<file path="src/rtl/mem_port_arbiter_pkg.sv">
// mem_port_arbiter_pkg
// Shared definitions for the fetch/data RAM port arbiter:
//   - default address/data widths
//   - read-owner encoding (who gets ram_rdata next cycle)
//   - arbiter FSM state encoding
//   - width helper for the streak counter
package mem_port_arbiter_pkg;

    localparam int AW_DEF = 16;
    localparam int DW_DEF = 16;

    typedef enum logic [1:0] {
        OWN_NONE = 2'd0,
        OWN_IF   = 2'd1,
        OWN_DM   = 2'd2
    } own_e;

    typedef enum logic {
        ARB_DPRI   = 1'b0,
        ARB_FFORCE = 1'b1
    } arb_state_e;

    // Counter width that can hold max_streak, never narrower than 2 bits.
    function automatic int streak_width(input int max_streak);
        int w;
        w = $clog2(max_streak + 1);
        return (w < 2) ? 2 : w;
    endfunction

endpackage

</file>
<file path="src/rtl/mem_port_arbiter_if.sv">
// mem_port_arbiter_if
// Bundles the fetch requester, data requester and RAM port signals.
//   slave  : arbiter view (requests/ram_rdata in; grants, stalls, read data, RAM controls out)
//   master : pipeline + RAM view (the mirror image)
interface mem_port_arbiter_if
    import mem_port_arbiter_pkg::*;
#(
    parameter int AW = AW_DEF,
    parameter int DW = DW_DEF
);
    // fetch path
    logic          if_req;
    logic [AW-1:0] if_addr;
    logic          if_gnt;
    logic          if_stall;
    logic          if_rvalid;
    logic [DW-1:0] if_rdata;
    // data path
    logic          dm_req;
    logic          dm_we;
    logic [AW-1:0] dm_addr;
    logic [DW-1:0] dm_wdata;
    logic          dm_gnt;
    logic          dm_rvalid;
    logic [DW-1:0] dm_rdata;
    // RAM port
    logic [AW-1:0] ram_addr;
    logic [DW-1:0] ram_wdata;
    logic          ram_we;
    logic [DW-1:0] ram_rdata;

    modport slave (
        input  if_req, if_addr, dm_req, dm_we, dm_addr, dm_wdata, ram_rdata,
        output if_gnt, if_stall, if_rvalid, if_rdata,
        output dm_gnt, dm_rvalid, dm_rdata,
        output ram_addr, ram_wdata, ram_we
    );

    modport master (
        output if_req, if_addr, dm_req, dm_we, dm_addr, dm_wdata, ram_rdata,
        input  if_gnt, if_stall, if_rvalid, if_rdata,
        input  dm_gnt, dm_rvalid, dm_rdata,
        input  ram_addr, ram_wdata, ram_we
    );

endinterface

</file>
<file path="src/rtl/mem_port_arbiter_streak_ctr.sv">
// arb_streak_ctr
// Saturating count of consecutive contended data grants.
//   clk    : clock
//   reset  : synchronous active-high reset, clears the count
//   inc_i  : a contended data grant happened this cycle
//   clr_i  : clear the count (takes precedence over inc_i)
//   hit_o  : the next increment brings the count to MAX_STREAK, so the
//            arbiter can switch to fetch priority on the very grant that
//            completes the streak
module arb_streak_ctr
    import mem_port_arbiter_pkg::*;
#(
    parameter int MAX_STREAK = 3
) (
    input  logic clk,
    input  logic reset,
    input  logic inc_i,
    input  logic clr_i,
    output logic hit_o
);
    localparam int            CW    = streak_width(MAX_STREAK);
    localparam logic [CW-1:0] MAX_V = CW'(MAX_STREAK);

    logic [CW-1:0] cnt_q;
    logic [CW-1:0] cnt_d;

    always_comb begin
        cnt_d = cnt_q;
        if (clr_i) begin
            cnt_d = '0;
        end else if (inc_i && (cnt_q != MAX_V)) begin
            cnt_d = cnt_q + 1'b1;
        end
    end

    always_ff @(posedge clk) begin
        if (reset) begin
            cnt_q <= '0;
        end else begin
            cnt_q <= cnt_d;
        end
    end

    assign hit_o = (cnt_q == (MAX_V - 1'b1));

endmodule

</file>
<file path="src/rtl/mem_port_arbiter.sv">
// mem_port_arbiter
// Shares one single-port RAM between the IF fetch path and the MEM data path.
// One grant per cycle, combinational from the requests; read data comes back
// one cycle later to whichever side owned the read. Data wins contention,
// except that after MAX_DATA_STREAK consecutive contended data wins the next
// contended cycle is forced to fetch.
//   clk, reset : clock and synchronous active-high reset
//   bus        : slave modport of mem_port_arbiter_if (fetch, data, RAM port)
module mem_port_arbiter
    import mem_port_arbiter_pkg::*;
#(
    parameter int MAX_DATA_STREAK = 3
) (
    input  logic                  clk,
    input  logic                  reset,
    mem_port_arbiter_if.slave     bus
);
    arb_state_e state_q;
    arb_state_e state_d;
    own_e       rd_own_q;
    own_e       rd_own_d;

    logic if_gnt;
    logic dm_gnt;
    logic streak_inc;
    logic streak_clr;
    logic streak_hit;

    arb_streak_ctr #(
        .MAX_STREAK (MAX_DATA_STREAK)
    ) u_streak (
        .clk   (clk),
        .reset (reset),
        .inc_i (streak_inc),
        .clr_i (streak_clr),
        .hit_o (streak_hit)
    );

    // Grant decision and next state. Everything is held off while reset is
    // high so the RAM never sees a write during reset.
    always_comb begin
        if_gnt     = 1'b0;
        dm_gnt     = 1'b0;
        streak_inc = 1'b0;
        streak_clr = 1'b0;
        state_d    = ARB_DPRI;
        rd_own_d   = OWN_NONE;

        if (!reset) begin
            if ((state_q == ARB_FFORCE) && bus.if_req) begin
                if_gnt     = 1'b1;
                streak_clr = 1'b1;
            end else begin
                // Data-priority arbitration; also the fallback for a forced
                // cycle in which fetch is not asking.
                if (bus.dm_req) begin
                    dm_gnt = 1'b1;
                    if (bus.if_req) begin
                        streak_inc = 1'b1;
                        if (streak_hit) begin
                            state_d    = ARB_FFORCE;
                            streak_clr = 1'b1;
                        end
                    end else begin
                        streak_clr = 1'b1;
                    end
                end else begin
                    // Fetch-only or idle: any fetch grant breaks the streak.
                    if_gnt     = bus.if_req;
                    streak_clr = 1'b1;
                end
            end

            if (dm_gnt && !bus.dm_we) begin
                rd_own_d = OWN_DM;
            end else if (if_gnt) begin
                rd_own_d = OWN_IF;
            end
        end
    end

    always_ff @(posedge clk) begin
        if (reset) begin
            state_q  <= ARB_DPRI;
            rd_own_q <= OWN_NONE;
        end else begin
            state_q  <= state_d;
            rd_own_q <= rd_own_d;
        end
    end

    // RAM port mux and requester-facing outputs. rvalid is also masked by
    // reset so a read granted just before reset never reports completion.
    always_comb begin
        bus.if_gnt    = if_gnt;
        bus.dm_gnt    = dm_gnt;
        bus.if_stall  = bus.if_req & ~if_gnt;
        bus.ram_addr  = dm_gnt ? bus.dm_addr  : bus.if_addr;
        bus.ram_wdata = dm_gnt ? bus.dm_wdata : '0;
        bus.ram_we    = dm_gnt & bus.dm_we;
        bus.if_rvalid = ~reset & (rd_own_q == OWN_IF);
        bus.dm_rvalid = ~reset & (rd_own_q == OWN_DM);
        bus.if_rdata  = bus.ram_rdata;
        bus.dm_rdata  = bus.ram_rdata;
    end

endmodule

</file>
<file path="src/flat_wrapper.sv">
// flat-port wrapper written by rule: the top's interface ports become plain ports
module mem_port_arbiter_flat import mem_port_arbiter_pkg::*;
#(
    parameter int MAX_DATA_STREAK = 3
)
  (clk, reset, bus_if_req, bus_if_addr, bus_dm_req, bus_dm_we, bus_dm_addr, bus_dm_wdata, bus_ram_rdata, bus_if_gnt, bus_if_stall, bus_if_rvalid, bus_if_rdata, bus_dm_gnt, bus_dm_rvalid, bus_dm_rdata, bus_ram_addr, bus_ram_wdata, bus_ram_we);
  mem_port_arbiter_if #(.AW(16), .DW(16)) bus_i ();
  input  logic clk;
  input  logic reset;
  input wire logic [$bits(bus_i.if_req)-1:0] bus_if_req;
  input wire logic [$bits(bus_i.if_addr)-1:0] bus_if_addr;
  input wire logic [$bits(bus_i.dm_req)-1:0] bus_dm_req;
  input wire logic [$bits(bus_i.dm_we)-1:0] bus_dm_we;
  input wire logic [$bits(bus_i.dm_addr)-1:0] bus_dm_addr;
  input wire logic [$bits(bus_i.dm_wdata)-1:0] bus_dm_wdata;
  input wire logic [$bits(bus_i.ram_rdata)-1:0] bus_ram_rdata;
  output wire logic [$bits(bus_i.if_gnt)-1:0] bus_if_gnt;
  output wire logic [$bits(bus_i.if_stall)-1:0] bus_if_stall;
  output wire logic [$bits(bus_i.if_rvalid)-1:0] bus_if_rvalid;
  output wire logic [$bits(bus_i.if_rdata)-1:0] bus_if_rdata;
  output wire logic [$bits(bus_i.dm_gnt)-1:0] bus_dm_gnt;
  output wire logic [$bits(bus_i.dm_rvalid)-1:0] bus_dm_rvalid;
  output wire logic [$bits(bus_i.dm_rdata)-1:0] bus_dm_rdata;
  output wire logic [$bits(bus_i.ram_addr)-1:0] bus_ram_addr;
  output wire logic [$bits(bus_i.ram_wdata)-1:0] bus_ram_wdata;
  output wire logic [$bits(bus_i.ram_we)-1:0] bus_ram_we;
  assign bus_i.if_req = bus_if_req;
  assign bus_i.if_addr = bus_if_addr;
  assign bus_i.dm_req = bus_dm_req;
  assign bus_i.dm_we = bus_dm_we;
  assign bus_i.dm_addr = bus_dm_addr;
  assign bus_i.dm_wdata = bus_dm_wdata;
  assign bus_i.ram_rdata = bus_ram_rdata;
  assign bus_if_gnt = bus_i.if_gnt;
  assign bus_if_stall = bus_i.if_stall;
  assign bus_if_rvalid = bus_i.if_rvalid;
  assign bus_if_rdata = bus_i.if_rdata;
  assign bus_dm_gnt = bus_i.dm_gnt;
  assign bus_dm_rvalid = bus_i.dm_rvalid;
  assign bus_dm_rdata = bus_i.dm_rdata;
  assign bus_ram_addr = bus_i.ram_addr;
  assign bus_ram_wdata = bus_i.ram_wdata;
  assign bus_ram_we = bus_i.ram_we;
  mem_port_arbiter #(.MAX_DATA_STREAK(MAX_DATA_STREAK)) u_core (.clk(clk), .reset(reset), .bus(bus_i));
endmodule
</file>
<file path="config.mk">
export PLATFORM = asap7
export DESIGN_NAME = mem_port_arbiter_flat
export DESIGN_NICKNAME = d
export VERILOG_FILES = /design/src/rtl/mem_port_arbiter_pkg.sv /design/src/rtl/mem_port_arbiter_if.sv /design/src/rtl/mem_port_arbiter_streak_ctr.sv /design/src/rtl/mem_port_arbiter.sv /design/src/flat_wrapper.sv
export SDC_FILE = /design/constraint.sdc
export NUM_CORES = 1
export LEC_CHECK = 0
export ABC_AREA = 1
export BUFFER_PORTS_ARGS = -buffer_cell BUFx2_ASAP7_75t_R
export CAP_MARGIN = 40
export CORE_ASPECT_RATIO = 0.75
export CORE_MARGIN = 1
export CORE_UTILIZATION = 25
export CORNER = WC
export CTS_CLUSTER_DIAMETER = 40
export DETAILED_ROUTE_END_ITERATION = 7
export GPL_TIMING_DRIVEN = 0
export HOLD_SLACK_MARGIN = 6.0
export SYNTH_ARGS = -nofsm -noshare
export SYNTH_HDL_FRONTEND = slang
export SYNTH_HIERARCHICAL = 1
export SYNTH_MINIMUM_KEEP_SIZE = 0
export SYNTH_SLANG_ARGS = --single-unit
</file>
<file path="constraint.sdc">
# times in ps, capacitances in fF
create_clock -name clk -period 460 [get_ports clk]
set_input_delay 69 -clock clk [delete_from_list [all_inputs] [get_ports clk]]
set_output_delay 69 -clock clk [all_outputs]
set_load 5 [all_outputs]
</file>
==> impl_metrics.toml <==
[outcome]
status = "complete, no violations"

[power_and_ir_drop]
p_int_w = 0.0000374
irDropWorstVdd_v = 0.00104
pwr-share-seq = 0.153
p_per_area_nw_per_um2 = 2860
p_switching_w = 0.0000325
pwr-share-comb = 0.695
p_leak_nw = 316
p_sw_frac = 0.463
power_frac_clock = 0.152

[clock_network]
clock-sinks = 5
cts_max_path_buffers = 2
cts_inserted_buffers = 3
clk_pin_slew_ps = 18
cts_tree = "done"
htreeDepth = 1
hold_buffers = 0
clkLatencyLatePin_ps = 51
cts-root-buf = "BUFx2"

[worst_setup_path]
critical_path_class = "input port to output port"
cp_max_fo = 10
path_delay_family = "buffers and inverters"
cpMaxStageDelayCell = "BUFx2"
cp_cell_sequence = "BUFx2 > BUFx2 > BUFx2 > OAI21x1 > OAI21x1 > BUFx2"
cp_common_cell = "BUFx2"
start_kind = "input port"
arrival_ps = 352
rr_startpoint = "u_core/state_q"
r2r_slack_ps = 167
crit_path_end_kind = "output port"
critPathBufInv = 4
reg2regPathDepth = 6
timing.rr.end = "u_core/u_streak/cnt_q[0]"
required_ps = 391
cp_slowest_stage_delay_ps = 84

[cells_and_area]
finalCoreUtilization = 0.464
post_route_cells_drive_above_1_share = 0.722
area_growth_pct = 76.8
fin_nets = 336
fill_cells = 320
antenna-diode-count = 0

[yosys]
synth_top_cell_by_area = "OAI21x1"
yosysSeqAreaShare = 0.105
syn_nets = 207
synth_area_leaders = "OAI21x1, BUFx2, DFFHQNx1, AND2x4, INVx1"
synth_top_flop_cell = "DFFHQNx1"
ys.warnings.count = 34
syn_avg_cell_area_um2 = 0.101
syn_area_um2 = 13.9
synthCells = 138
ys_types = 18
synthTopCellsByCount = "BUFx2, OAI21x1, INVx1"
synth.ff_latch_count = 5
yosysTopAreaCellShare = 0.285
ys_async_sr_fraction = 0

[grt]
gr-usage-all-layers = 0.0582
grt_max_degree = 11
grt_pass1_wl_um = 676
grt_busiest_layer = "M2"
grtUsagem4 = 0.0457
grtUsagem2 = 0.0989
grt_pass1_vias = 1655
overflow = 0
m3_usage = 0.0915

[timing]
grt_setup_unrepaired = "no"
finalMaxSlewViolations = 0
fin_crit_sh = 0.916
fin_worst_skew_ps = 2.18
setup_viol = 0
relSlewSlack = 0.704
finalHoldViolations = 0
min_period_ps = 421
timing.fmax_mhz = 2370
worst_slew_pin_slew_ps = 94.8
setup_slack_ps = 38.8
finalSetupTns_ps = 0

[detailed_routing]
drt_first_iter_violations = 13
wl_per_cell_um = 1.38
via_per_inst = 5.02
first_pass_iters = 2
ant_nets = 0
wl_um = 431
drc = 0
vias = 1567

[die]
start_util = 0.262
die_area_um2 = 89.7
die_height_um = 8.46
rows = 23
core-area_um2 = 53.0
die_w_um = 10.6
num_io_pins = 139

[placement]
place_ws_ps = 13.4
gp_congestion = 0.507
numPortBuffers = 122
hpwl_um = 406

[min_path]
holdPathEnd = "u_core/rd_own_q[1]"
hold_class = "input port to register"
holdPathStages = 2
worstHoldStart = "bus_dm_we"

[run]
maxCapViolCount = 0
what timing repair did:
action | in CTS | in global routing
setup buffers | 2 | 0
resized for setup | 0 | 0
setup endpoints to repair | 19 | 0
layout by cell type (no fill, tap or decap):
master    synthesis  routed
AND4x1            1       1
AND2x4            9       9
INVx3             2       2
BUFx12f           1       1
BUFx2            34     162
AOI21x1           2       2
NAND2x1           1       1
AND3x1            3       3
AND2x2           10      10
NAND2x2           2       2
NOR2x1            4       4
OAI21x1          34      34
INVx1            21      21
DFFHQNx1          5       5
BUFx3             2       2
NOR3x1            3       3
INVx2             1       1
NOR2x2            3       3
cells by family after synthesis:
family / share of synthesized area
buffers and inverters: 0.291
and+or+nand+nor: 0.302
DFF: 0.105
AOI/OAI and AO/OA: 0.302
state kept, by name (all words and copies together), names as in the netlist:
register               count
u_core/state_q             1
u_core/rd_own_q            2
u_core/u_streak/cnt_q      2
how the worst max path moves through the flow:
stage	slack, ps	startpoint	to	cells after the start
2_1_floorplan	90	u_core/state_q	bus_ram_addr[10]	4
3_3_place_gp	12	bus_if_req	bus_ram_wdata[12]	7
3_5_place_dp	13	bus_if_req	bus_ram_wdata[11]	7
4_1_cts	36	reset	bus_ram_addr[7]	6
5_1_grt	22	reset	bus_ram_addr[7]	6
6_report	39	reset	bus_ram_addr[14]	6
cell type report:
type	instances	area [um2]	area share
buffer	37	2.92	0.119
multi-input combinational	72	8.40	0.342
inverter	24	1.12	0.0457
tap	46	1.34	0.0546
sequential	5	1.46	0.0593
timing repair buffer	124	9.04	0.368
clock buffer	4	0.292	0.0119
power by group through the flow:
| stage | logic [W] | registers [W] | clock network (W) |
|---|---|---|---|
| after global placement | 0.0000489 | 0.0000110 | 0 |
| after CTS | 0.0000494 | 0.0000107 | 0.0000109 |
| after global routing | 0.0000509 | 0.0000107 | 0.0000112 |
| after detailed placement | 0.0000491 | 0.0000110 | 0 |
| after floorplan | 0.0000321 | 0.0000110 | 0 |
| final | 0.0000488 | 0.0000107 | 0.0000107 |
metrics by stage:
| stage | cell area (um2) | instances | hold slack [ps] | total power [W] |
|---|---|---|---|---|
| 2_1_floorplan | 13.9 | 138 | 64.3 | 0.0000430 |
| 3_3_place_gp | 24.1 | 306 | 88.1 | 0.0000599 |
| 3_5_place_dp | 24.1 | 306 | 86.3 | 0.0000601 |
| 4_1_cts | 24.6 | 312 | 34.4 | 0.0000710 |
| 5_1_grt | 24.6 | 312 | 35.5 | 0.0000728 |
| 6_report | 24.6 | 312 | 35.1 | 0.0000702 |
layer usage:
metal  vias to the layer above  wire length, um  part of all wire
M7                           -                0                 0
M6                           0                0                 0
M5                           0               88              0.20
M4                          96               71              0.16
M3                         155              150              0.35
M2                         664              120              0.28
M1                         652                -                 -
Power figures use the tool's default switching activity.
